$ cat config.mk
export PLATFORM = asap7
export DESIGN_NAME = icache_refill_ctrl
export DESIGN_NICKNAME = d
export VERILOG_FILES = /design/src/rtl/icache_pkg.sv /design/src/rtl/icache_refill_timer.sv /design/src/rtl/icache_refill_ctrl.sv
export SDC_FILE = /design/constraint.sdc
export NUM_CORES = 1
export LEC_CHECK = 0
export BUFFER_PORTS_ARGS = -buffer_cell BUFx2_ASAP7_75t_R
export CAP_MARGIN = 10
export CORE_MARGIN = 1.2
export CORE_UTILIZATION = 52
export CORNER = TC
export DETAILED_ROUTE_END_ITERATION = 7
export PLACE_DENSITY = 0.78
export SKIP_LAST_GASP = 1
export SLEW_MARGIN = 20
export SYNTH_ARGS = -nofsm -noshare
export SYNTH_HDL_FRONTEND = slang
export SYNTH_SLANG_ARGS = --single-unit
$ cat constraint.sdc
# times in ps, capacitances in fF
create_clock -name c_clk_i -period 295 [get_ports c_clk_i]
set_input_delay 29.5 -clock c_clk_i [delete_from_list [all_inputs] [get_ports c_clk_i]]
set_output_delay 29.5 -clock c_clk_i [all_outputs]
set_load 5 [all_outputs]
$ cat src/rtl/icache_pkg.sv
// Shared types and defaults for the i-cache refill path.
// Address layout: [tag | index | word offset | byte offset].
package icache_pkg;

    typedef enum logic [1:0] {
        ST_IDLE = 2'd0,
        ST_REQ  = 2'd1,
        ST_FILL = 2'd2,
        ST_ERR  = 2'd3
    } refill_state_e;

    localparam int DEF_BLOCK_SIZE = 2;
    localparam int DEF_LINE_SIZE  = 32;
    localparam int DEF_INDEX_SIZE = 3;
    localparam int DEF_ADDR_SIZE  = 32;
    localparam int DEF_TIMEOUT    = 64;

    localparam int BYTE_OFF_W     = 2;

    function automatic int tag_width(input int addr_w, input int index_w, input int block_w);
        return addr_w - index_w - block_w - BYTE_OFF_W;
    endfunction

endpackage

$ cat src/rtl/icache_refill_timer.sv
// Loadable saturating down-counter; expired is high once the count reaches zero.
// Loading TIMEOUT-1 gives exactly TIMEOUT enabled cycles before expiry.
module icache_refill_timer
    import icache_pkg::*;
#(
    parameter int TIMEOUT = DEF_TIMEOUT
) (
    input  logic c_clk_i,
    input  logic c_reset_n_i,
    input  logic load,
    input  logic en,
    output logic expired
);

    localparam int CNT_W = (TIMEOUT > 2) ? $clog2(TIMEOUT) : 1;

    logic [CNT_W-1:0] count_q;

    always_ff @(posedge c_clk_i or negedge c_reset_n_i) begin
        if (!c_reset_n_i) begin
            count_q <= '0;
        end else if (load) begin
            count_q <= CNT_W'(TIMEOUT - 1);
        end else if (en && (count_q != '0)) begin
            count_q <= count_q - CNT_W'(1);
        end
    end

    assign expired = (count_q == '0);

endmodule

$ cat src/rtl/icache_refill_ctrl.sv
// I-cache refill initiator: latches the miss, holds the block read until done,
// then writes the line in one pulse or flags a timeout.
//
// state | meaning
// IDLE  | waiting for a miss
// REQ   | block read held to memory, timeout running
// FILL  | one-cycle line write with captured block
// ERR   | one-cycle timeout pulse, no line write
module icache_refill_ctrl
    import icache_pkg::*;
#(
    parameter int c_block_size = DEF_BLOCK_SIZE,
    parameter int c_line_size  = DEF_LINE_SIZE,
    parameter int c_index_size = DEF_INDEX_SIZE,
    parameter int address_size = DEF_ADDR_SIZE,
    parameter int TIMEOUT      = DEF_TIMEOUT
) (
    input  logic                                                     c_clk_i,
    input  logic                                                     c_reset_n_i,
    input  logic                                                     c_miss_i,
    input  logic [address_size-1:0]                                  c_miss_addr_i,
    output logic                                                     c_busy_o,
    output logic                                                     c_refill_we_o,
    output logic [c_index_size-1:0]                                  c_refill_index_o,
    output logic [address_size-c_index_size-c_block_size-2-1:0]      c_refill_tag_o,
    output logic [(2**c_block_size)*c_line_size-1:0]                 c_refill_data_o,
    output logic [c_line_size-1:0]                                   c_crit_word_o,
    output logic                                                     c_err_o,
    output logic                                                     m_read_o,
    output logic [address_size-c_block_size-2-1:0]                   m_addr_o,
    input  logic                                                     m_busywait_i,
    input  logic                                                     m_read_done_i,
    input  logic [(2**c_block_size)*c_line_size-1:0]                 m_read_data_i
);

    localparam int WORDS   = 2**c_block_size;
    localparam int BLOCK_W = WORDS * c_line_size;
    localparam int TAG_W   = tag_width(address_size, c_index_size, c_block_size);
    localparam int WADDR_W = address_size - BYTE_OFF_W;

    refill_state_e state_q, state_d;

    // Byte offset is never needed, so only the word address is kept.
    logic [WADDR_W-1:0]     addr_q;
    logic [BLOCK_W-1:0]     block_q;
    logic [c_line_size-1:0] crit_q;
    logic [c_line_size-1:0] crit_d;
    logic                   start_miss;
    logic                   capture;
    logic                   tmr_expired;

    logic unused_ok;
    assign unused_ok = ^{c_miss_addr_i[BYTE_OFF_W-1:0], m_busywait_i};

    assign start_miss = (state_q == ST_IDLE) && c_miss_i;
    assign capture    = (state_q == ST_REQ) && m_read_done_i;

    icache_refill_timer #(
        .TIMEOUT (TIMEOUT)
    ) u_timer (
        .c_clk_i     (c_clk_i),
        .c_reset_n_i (c_reset_n_i),
        .load        (start_miss),
        .en          (state_q == ST_REQ),
        .expired     (tmr_expired)
    );

    always_ff @(posedge c_clk_i or negedge c_reset_n_i) begin
        if (!c_reset_n_i) begin
            state_q <= ST_IDLE;
        end else begin
            state_q <= state_d;
        end
    end

    // Done has priority over the timeout in the same cycle.
    always_comb begin
        state_d = state_q;
        case (state_q)
            ST_IDLE: if (c_miss_i) state_d = ST_REQ;
            ST_REQ: begin
                if (m_read_done_i) begin
                    state_d = ST_FILL;
                end else if (tmr_expired) begin
                    state_d = ST_ERR;
                end
            end
            ST_FILL: state_d = ST_IDLE;
            ST_ERR:  state_d = ST_IDLE;
            default: state_d = ST_IDLE;
        endcase
    end

    always_comb begin
        m_read_o      = 1'b0;
        c_busy_o      = 1'b0;
        c_refill_we_o = 1'b0;
        c_err_o       = 1'b0;
        case (state_q)
            ST_REQ: begin
                m_read_o = 1'b1;
                c_busy_o = 1'b1;
            end
            ST_FILL: begin
                c_refill_we_o = 1'b1;
                c_busy_o      = 1'b1;
            end
            ST_ERR:  c_err_o = 1'b1;
            default: ;
        endcase
    end

    always_comb begin
        crit_d = '0;
        for (int i = 0; i < WORDS; i++) begin
            if (i == int'(addr_q[c_block_size-1:0])) begin
                crit_d = m_read_data_i[i*c_line_size +: c_line_size];
            end
        end
    end

    always_ff @(posedge c_clk_i or negedge c_reset_n_i) begin
        if (!c_reset_n_i) begin
            addr_q  <= '0;
            block_q <= '0;
            crit_q  <= '0;
        end else begin
            if (start_miss) begin
                addr_q <= c_miss_addr_i[address_size-1:BYTE_OFF_W];
            end
            if (capture) begin
                block_q <= m_read_data_i;
                crit_q  <= crit_d;
            end
        end
    end

    assign c_refill_index_o = addr_q[c_block_size +: c_index_size];
    assign c_refill_tag_o   = addr_q[WADDR_W-1 -: TAG_W];
    assign m_addr_o         = addr_q[WADDR_W-1:c_block_size];
    assign c_refill_data_o  = block_q;
    assign c_crit_word_o    = crit_q;

endmodule

==> results.yml, run 1 <==
floorplan:
  design.portCount: 385
  die-area_um2: 365.0
  start_util: 0.5298
  die_height_um: 19.11
  rows: 61
  fp.coreArea_um2: 273.9
  dieWidth_um: 19.11
critical_path:
  rr_endpoint: "c_refill_data_o[112]$_DFFE_PN0P_"
  critPathKind: "register to register"
  critPathSlowestCell: "DFFASRHQNx1"
  worst-r2r-setup-slack_ps: 0.9
  arrival_ps: 360
  crit_top_cell: "BUFx6f"
  reg2reg_path_depth: 6
  timing.critical_path.to_type: "register"
  critPathMaxStageDelay_ps: 68
  cp_launch_type: "register"
  critical_path_peak_fanout: 35
  worst-endpoint-required_ps: 361
  cp-startpoint: "state_q[1]$_DFFE_PN0P_"
  critical_path.cell_chain: "BUFx3 > BUFx6f > AND3x4 > BUFx6f > AND2x2 > AO21x2"
  origin_of_the_critical_flop_to_flop_path: "state_q[1]$_DFFE_PN0P_"
cts:
  cts-root-buf: "BUFx4"
  clock_buffer_count_from_cts: 17
  tritoncts: "done"
  clk_pin_slew_worst_paths_ps: 24
  cts.sink_count: 198
  h-tree-depth: 4
  clkLatencyLatePin_ps: 87
  cts.path.max_buffers: 2
min_path:
  worstHoldPathType: "primary input to async pin"
detailed_routing:
  dr_wl_m4_um: 719
  drt_drc_violations_left: 0
  drt_iter0_markers: 340
  ant_nets: 0
  wirelength_mm: 4.316
  routed-via-count: 13188
  detail_route.vias_per_cell: 6.500
  m2Wirelength_mm: 1.297
  detail_route.wl_per_cell_um: 2.127
  detailed_routed_wire_length_on_m3_mm: 2.081
  drt-pass1-iter-count: 4
timing:
  finClkSkew_ps: 6.300
  final.setup.tns_ps: 0
  final_max_slew_viol_count: 0
  finalSetupViolations: 0
  final_min_period_over_clock_period: 0.9968
  timing.max_slew.rel_slack: 0.5241
  timing.fmax_mhz: 3401
  layout_min_cycle_time_ps: 294.1
  hold_violations: 0
  grt_setup_unrepaired: "yes"
  worst_slew_pin_slew_ps: 152.3
yosys:
  synth.avg_cell_area_um2: 0.1372
  synth.yosys.seq_area_share: 0.5172
  ys_top_cells_by_area: "DFFASRHQNx1 52%, AND2x2 13%, AO21x1 10%"
  yosys.cell_types.count: 29
  ys.flop_type: "DFFASRHQNx1"
  synthCells: 1058
  post-synth-top-area-fraction: 0.5172
  synth_async_sr_flop_share: 1.000
  ys_warn_count: 1
  syn_area_um2: 145.1
  most_frequent_cells_after_synthesis: "216 x AND2x2, 205 x INVx1, 198 x DFFASRHQNx1"
  synth_seq_cells: 198
  post-synth-top-area-cell: "DFFASRHQNx1"
  cell_with_the_most_instances_after_synthesis: "AND2x2"
flow_run:
  maxCapViolCount: 0
cells_and_area:
  utilization: 0.7565
  layout.nets: 2061
  fillCellCount: 1193
  final_layout_size_suffix_gt1_frac: 0.5564
  antenna_cells: 0
  area.growth.synth_to_final_pct: 42.79
power:
  finalPower_w: 0.004637
  vdd_drop_max_uv: 13560
  power_density_mw_per_mm2: 22370
  total_leakage_power_nw: 153.4
global_route:
  grt_start_max_net_pins: 93
  grt_overflow: 0
  grt_first_pass_wirelength_mm: 6.458
  groute.usage.overall: 0.1386
  grt_pass1_vias: 12001
placement:
  gpl.final_weighted_congestion: 0.5873
  place_hpwl_mm: 2.804
  buffer_ports.inserted: 381
outcome:
  status: "completed"
worst max-delay path by stage:
stage	end	cells after the start
floorplan	c_crit_word_o[25]$_DFFE_PN0P_	6
detailed placement	c_refill_data_o[80]$_DFFE_PN0P_	4
CTS	c_busy_o	5
global route	c_refill_data_o[112]$_DFFE_PN0P_	6
global placement	c_refill_data_o[78]$_DFFE_PN0P_	4
finish	c_refill_data_o[112]$_DFFE_PN0P_	6
report_power, final:
part           total [W]  switching, W  internal [W]  leakage, nW
Clock           0.000603      0.000326      0.000278         7.11
Sequential       0.00143      0.000128       0.00130         33.8
Combinational    0.00260       0.00158       0.00102          112
cells by family (layout without fill, tap and decap cells):
logic type,Yosys count,after routing,synth area share
compound gates,262,262,0.1796
xor+xnor,1,1,0.001105
buf+inv,325,977,0.1373
flops,198,198,0.5172
other cells,1,198,0.0003014
simple gates,271,271,0.1645
metrics by stage:
stage	setup WS (ps)	instance area, um2	cells	hold WS [ps]
2_1_floorplan	63.62	153.7	1255	8.337
3_3_place_gp	18.68	177.8	1670	50.79
3_5_place_dp	16.69	177.8	1670	51.22
4_1_cts	4.708	205.9	2013	0.01945
5_1_grt	-1.349	207.2	2029	0.1563
6_report	0.9469	207.2	2029	1.402
layout by cell type (no fill, tap or decap), types with 5 or more instances in the layout:
cell and instances:
TIEHIx1 198, OA222x2 7, AND3x1 21, OAI21x1 6
BUFx2 703, BUFx3 18, DFFASRHQNx1 198, BUFx6f 14
OA211x2 12, OR3x1 8, AND2x2 215, AO221x1 18
AO21x2 42, NAND2x1 15, INVx5 5, INVx1 205
AO21x1 169, BUFx10 17
registers in the layout, summed over array words and instances, names as in the netlist:
name / count
u_timer.count_q: 6
addr_q: 30
c_crit_word_o: 32
c_refill_data_o: 128
state_q: 2
worst max-delay path: cells and delay by family (launching register included):
kind	cells	cell delay, ps
AO/OA/AOI/OAI	1	16
buffers and inverters	3	90
flip-flops	1	68
AND/OR/NAND/NOR	2	80
layer usage:
layer,share of wire,GRT usage,up-vias
M6,0,0,0
M4,0.17,0.05840,236
M3,0.48,0.2801,1355
M2,0.30,0.3042,6886
M5,0.050,0.04077,0
M1,-,-,4711
M7,0,0,-
final cells by class:
type,count,area (um2),area share
sequential,198,75.06,0.3622
timing repair buffer,739,55.48,0.2677
multi-input combinational,534,50.16,0.2420
inverter,208,9.156,0.04418
tie,198,8.661,0.04179
tap,122,3.558,0.01717
clock buffer,18,3.543,0.01710
clock inverter,12,1.618,0.007810
what timing repair did:
| action | 4_1_cts | 5_1_grt |
|---|---|---|
| hold buffers | 310 | 15 |
| hold endpoints to repair | 248 | 15 |
| endpoints found under the setup margin | 2 | 1 |
| setup buffers | 3 | 1 |
No activity file was read; power rests on OpenSTA's default activity.
==> inputs of run 2 (changes only) <==
Settings changed: CORE_UTILIZATION 52 to 54, CTS_CLUSTER_SIZE from default to 16, PLACE_DENSITY 0.78 to 0.79, SYNTH_HIERARCHICAL from default to 1, SYNTH_MINIMUM_KEEP_SIZE from default to 0.
==> results.yml, run 2 <==
outcome:
  status: "complete, but fails checks"
  violations: "negative setup slack"
floorplan:
  design.portCount: 385
  die_height_um: 19.84
  die-area_um2: 393.5
  fp.coreArea_um2: 300.5
  start_util: 0.5465
  rows: 64
  dieWidth_um: 19.84
yosys:
  synth.avg_cell_area_um2: 0.1507
  synth.yosys.seq_area_share: 0.4571
  post-synth-top-area-cell: "DFFASRHQNx1"
  cell_with_the_most_instances_after_synthesis: "DFFASRHQNx1"
  post-synth-top-area-fraction: 0.4571
  synth_async_sr_flop_share: 1.000
  ys.flop_type: "DFFASRHQNx1"
  synth_seq_cells: 198
  yosys.cell_types.count: 27
  ys_warn_count: 33
  ys_top_cells_by_area: "DFFASRHQNx1 46%, AO211x2 9.1%, AO21x1 8.5%"
  synthCells: 1090
  most_frequent_cells_after_synthesis: "198 x DFFASRHQNx1, 191 x INVx1, 160 x AO21x1"
  syn_area_um2: 164.2
critical_path:
  cp_launch_type: "register"
  critical_path.cell_chain: "BUFx3 > INVx3 > BUFx6f > BUFx24 > AND4x1 > AO21x1"
  origin_of_the_critical_flop_to_flop_path: "state_q[0]$_DFFE_PN0P_"
  arrival_ps: 371
  worst-endpoint-required_ps: 360
  rr_endpoint: "c_refill_data_o[106]$_DFFE_PN0P_"
  critPathMaxStageDelay_ps: 66
  reg2reg_path_depth: 6
  timing.critical_path.to_type: "register"
  critical_path_peak_fanout: 75
  critPathKind: "register to register"
  critPathSlowestCell: "DFFASRHQNx1"
  worst-r2r-setup-slack_ps: -11
cells_and_area:
  final_cell_mix: "732 x BUFx2, 198 x DFFASRHQNx1, 198 x TIEHIx1"
  final_layout_size_suffix_gt1_frac: 0.5254
  fillCellCount: 1217
  area.growth.synth_to_final_pct: 39.42
  antenna_cells: 0
  most_frequent_standard_cell_in_the_layout_excluding_fill_and_tap_cells: "BUFx2"
  largest_register_ffs: 128
  layout.nets: 2099
cts:
  clock_buffer_count_from_cts: 17
  clk_pin_slew_worst_paths_ps: 23
  clkLatencyLatePin_ps: 86
  h-tree-depth: 4
  tritoncts: "done"
  cts-root-buf: "BUFx4"
  cts.sink_count: 198
  cts.path.max_buffers: 2
timing:
  timing.max_slew.rel_slack: 0.3934
  final.setup.tns_ps: -188.0
  timing.fmax_mhz: 3269
  worst_path_setup_slack_after_routing_ps: -10.92
  layout_min_cycle_time_ps: 305.9
  hold_violations: 0
  final_max_slew_viol_count: 0
  final_min_period_over_clock_period: 1.037
  finalSetupViolations: 34
  finClkSkew_ps: 5.419
  worst_slew_pin_slew_ps: 194.1
min_path:
  timing.hold.worst.start: "m_read_data_i[115]"
  timing.hold.worst_path_depth: 4
  worstHoldPathType: "primary input to register"
  hold_path_end: "c_crit_word_o[19]$_DFFE_PN0P_"
power:
  finalPower_w: 0.005110
  total_switching_power_w: 0.002306
  combinationalPowerShare: 0.590
  intPower_w: 0.002804
  power_switching_share: 0.4513
  vdd_drop_max_uv: 6823
  power_density_mw_per_mm2: 22320
  total_leakage_power_nw: 154.1
  power.clock.fraction: 0.122
  share_seq_of_total_power: 0.288
global_route:
  grt_first_pass_wirelength_mm: 7.574
  grt_overflow: 0
  grt_start_max_net_pins: 100
  groute.usage.overall: 0.1542
  grt_pass1_vias: 13581
detailed_routing:
  ant_nets: 0
  wirelength_mm: 5.170
  detail_route.vias_per_cell: 7.140
  routed-via-count: 14816
  drt-pass1-iter-count: 5
  drt_iter0_markers: 450
  detail_route.wl_per_cell_um: 2.492
  drt_drc_violations_left: 0
placement:
  gpl.final_weighted_congestion: 0.5741
  buffer_ports.inserted: 381
  place_hpwl_mm: 3.277
flow_run:
  maxCapViolCount: 0
## run 2: worst max-delay path by stage
stage,start,to,slack [ps],cells after the start
finish,state_q[0]$_DFFE_PN0P_,c_refill_data_o[106]$_DFFE_PN0P_,-11,6
global route,state_q[0]$_DFFE_PN0P_,c_refill_data_o[40]$_DFFE_PN0P_,-2,6
CTS,state_q[0]$_DFFE_PN0P_,c_busy_o,2,4
detailed placement,addr_q[1]$_DFFE_PN0P_,c_crit_word_o[16]$_DFFE_PN0P_,39,4
global placement,state_q[0]$_DFFE_PN0P_,c_refill_data_o[82]$_DFFE_PN0P_,40,4
floorplan,state_q[0]$_DFFE_PN0P_,u_timer/count_q[4]$_DFFE_PN0P_,22,7
## run 2: per-stage QoR
step | std cells | instance area [um2] | setup slack, ps | util | hold WS, ps
2_1_floorplan | 1286 | 172.8 | 21.71 | - | 8.337
4_1_cts | 2060 | 227.4 | 1.660 | 0.7569 | -19.07
3_3_place_gp | 1677 | 195.9 | 39.55 | 0.6519 | 45.47
3_5_place_dp | 1677 | 195.9 | 38.59 | 0.6519 | 47.41
6_report | 2075 | 229.0 | -10.92 | 0.7620 | 2.697
5_1_grt | 2075 | 229.0 | -1.728 | 0.7620 | 0.1514
## run 2: critical path, delay by kind of cell (launching register included)
| kind | cells | cell delay [ps] |
|---|---|---|
| buf+inv | 4 | 101 |
| compound gates | 1 | 19 |
| simple gates | 1 | 48 |
| flops | 1 | 66 |
## run 2: repair_timing
action | 4_1_cts | 5_1_grt
setup endpoints to repair | 3 | 1
hold buffers | 344 | 9
endpoints found under the hold margin | 243 | 8
setup buffers | 8 | 5
## run 2: layer usage
layer / part of all wire / wire length [um] / global-route usage
M2: 0.28 / 1465 / 0.3254
M6: 0 / 0 / 0
M4: 0.17 / 857 / 0.05551
M5: 0.066 / 340 / 0.05788
M7: 0 / 0 / 0
M3: 0.48 / 2506 / 0.3174
## run 2: power by group through the flow
stage          Sequential (W)  Combinational (W)  Clock (W)
5_1_grt               0.00149            0.00311   0.000640
6_report              0.00147            0.00301   0.000622
2_1_floorplan         0.00147            0.00219          0
3_3_place_gp          0.00148            0.00278          0
4_1_cts               0.00146            0.00295   0.000622
3_5_place_dp          0.00149            0.00280          0
## run 2: logic make-up (layout without fill, tap and decap cells)
| kind of cell | after synthesis | in the layout | share of synthesized area |
|---|---|---|---|
| AO/OA/AOI/OAI | 294 | 294 | 0.2681 |
| flip-flops | 198 | 198 | 0.4571 |
| AND/OR/NAND/NOR | 247 | 247 | 0.1453 |
| other | 2 | 198 | 0.0005327 |
| buffers and inverters | 349 | 1010 | 0.1289 |
## run 2: final cells by class
class                   instances  area [um2]  share of cell area
flip-flops and latches        198       75.06              0.3278
well taps                     128       3.732             0.01630
tie cells                     198       8.661             0.03783
repair buffers                782       59.21              0.2586
clock buffers                  22       4.170             0.01821
clock inverters                10       1.458            0.006368
multi-input cells             541       67.96              0.2968
inverters                     196       8.704             0.03802
==> inputs of run 3 (changes only) <==
Settings changed: CORE_UTILIZATION 54 to 26, PLACE_DENSITY 0.79 to 0.43.
==> results.yml, run 3 (synthesis gave the netlist of run 2 again) <==
placement:
  numPlacedInstances: 1732
  detailedPlace.worstSlack_ps: 20.62
  buffer_ports.inserted: 381
  place_hpwl_mm: 3.992
  gpl.final_weighted_congestion: 0.5586
power:
  intPower_w: 0.002880
  total_leakage_power_nw: 157.1
  combinationalPowerShare: 0.569
  finalPower_w: 0.005206
  power_switching_share: 0.4469
  share_seq_of_total_power: 0.282
  vdd_drop_max_uv: 6320
  power_density_mw_per_mm2: 22450
  total_switching_power_w: 0.002327
  power.clock.fraction: 0.149
timing:
  worst_path_setup_slack_after_routing_ps: 3.909
  final_min_period_over_clock_period: 0.9867
  final_max_slew_viol_count: 0
  finalSetupViolations: 0
  timing.fmax_mhz: 3435
  finClkSkew_ps: 6.406
  worst_slew_pin_slew_ps: 250.0
  hold_violations: 0
  grt_setup_unrepaired: "yes"
  timing.max_slew.rel_slack: 0.2188
  final.setup.tns_ps: 0
  layout_min_cycle_time_ps: 291.1
min_path:
  hold_path_end: "c_refill_data_o[0]$_DFFE_PN0P_"
  timing.hold.worst_path_depth: 4
  worstHoldPathType: "primary input to register"
  timing.hold.worst.start: "m_read_data_i[0]"
floorplan:
  rows: 92
  design.portCount: 385
  die_height_um: 27.53
  dieWidth_um: 27.53
  start_util: 0.2638
  fp.coreArea_um2: 622.4
  die-area_um2: 758.0
cts:
  clock_buffer_count_from_cts: 17
  tritoncts: "done"
  cts.sink_count: 198
  cts.path.max_buffers: 2
  clkLatencyLatePin_ps: 82
  h-tree-depth: 4
  cts-root-buf: "BUFx8"
  clk_pin_slew_worst_paths_ps: 16
detailed_routing:
  drt-pass1-iter-count: 3
  m2Wirelength_mm: 2.316
  detailed_routed_wire_length_on_m3_mm: 2.620
  drt_drc_violations_left: 0
  detail_route.vias_per_cell: 6.570
  drt_iter0_markers: 213
  wirelength_mm: 5.766
  routed-via-count: 13888
  detail_route.wl_per_cell_um: 2.728
  ant_nets: 0
  dr_wl_m4_um: 523
global_route:
  grt_start_max_net_pins: 97
  grt_first_pass_wirelength_mm: 8.255
  groute.usage.overall: 0.09036
  grt_pass1_vias: 13202
  grt_overflow: 0
critical_path:
  timing.critical_path.to_type: "output pin"
  critical_path_peak_fanout: 2
  worst-r2r-setup-slack_ps: 7
  reg2reg_path_depth: 6
  worst-endpoint-required_ps: 266
  arrival_ps: 262
  rr_endpoint: "c_crit_word_o[16]$_DFFE_PN0P_"
  critPathKind: "register to output pin"
  cp_launch_type: "register"
  origin_of_the_critical_flop_to_flop_path: "state_q[0]$_DFFE_PN0P_"
flow_run:
  maxCapViolCount: 0
cells_and_area:
  area.growth.synth_to_final_pct: 41.20
  final_layout_size_suffix_gt1_frac: 0.5218
  most_frequent_standard_cell_in_the_layout_excluding_fill_and_tap_cells: "BUFx2"
  antenna_cells: 0
  utilization: 0.3725
  layout.cells.non_filler: 2114
  final_cell_mix: "717 x BUFx2, 198 x DFFASRHQNx1, 198 x TIEHIx1"
  regArea_um2: 75.06
  layout.nets: 2083
  multiInputGateArea_um2: 68.03
  fillCellCount: 3108
  largest_register_ffs: 128
outcome:
  status: "completed"
[run 3: cell type report]
cell class                      instances  area share
Sequential cell                       198      0.3237
Multi-Input combinational cell        541      0.2934
Timing Repair Buffer                  766      0.2525
Inverter                              196     0.03754
Tie cell                              198     0.03735
Clock buffer                           20     0.02383
Tap cell                              184     0.02314
Clock inverter                         11    0.008552
[run 3: per-stage QoR]
| step | instance area, um2 | hold WS, ps |
|---|---|---|
| 2_1_floorplan | 172.8 | 8.337 |
| 3_3_place_gp | 197.7 | 44.13 |
| 3_5_place_dp | 197.7 | 44.52 |
| 4_1_cts | 230.7 | 0.1207 |
| 5_1_grt | 231.9 | 0.3756 |
| 6_report | 231.9 | 3.604 |
[run 3: worst max path at each step]
stage | from | to | slack, ps
6_report | state_q[0]$_DFFE_PN0P_ | c_busy_o | 4
5_1_grt | state_q[0]$_DFFE_PN0P_ | c_busy_o | -6
4_1_cts | state_q[0]$_DFFE_PN0P_ | c_busy_o | 2
3_5_place_dp | state_q[1]$_DFFE_PN0P_ | c_refill_data_o[16]$_DFFE_PN0P_ | 21
3_3_place_gp | state_q[1]$_DFFE_PN0P_ | c_refill_data_o[21]$_DFFE_PN0P_ | 21
2_1_floorplan | state_q[0]$_DFFE_PN0P_ | u_timer/count_q[4]$_DFFE_PN0P_ | 22
[run 3: power by group through the flow]
stage	Sequential [W]	Combinational, W	Clock, W
after floorplan	0.00147	0.00219	0
after global routing	0.00149	0.00310	0.000813
after CTS	0.00147	0.00298	0.000791
after detailed placement	0.00149	0.00287	0
after global placement	0.00149	0.00286	0
final	0.00147	0.00296	0.000775
[run 3: layer usage]
metal,GRT usage,vias to the layer above,share of wire
M1,-,5083,-
M2,0.2070,7657,0.40
M3,0.1711,872,0.45
M4,0.03499,276,0.091
M5,0.03201,0,0.053
M6,0,0,0
M7,0,-,0
[run 3: critical path: stages (launching register included)]
cell and delay [ps]:
DFFASRHQNx1 74, BUFx6f 27, BUFx6f 16, AND2x4 18, OR2x2 24, BUFx6f 20
[run 3: timing repair]
item / in CTS / in global routing
gates cloned: 1 / 1
pin swaps: 0 / 3
endpoints found under the setup margin: 2 / 75
setup buffers: 9 / 2
hold buffers: 333 / 5
endpoints found under the hold margin: 261 / 5
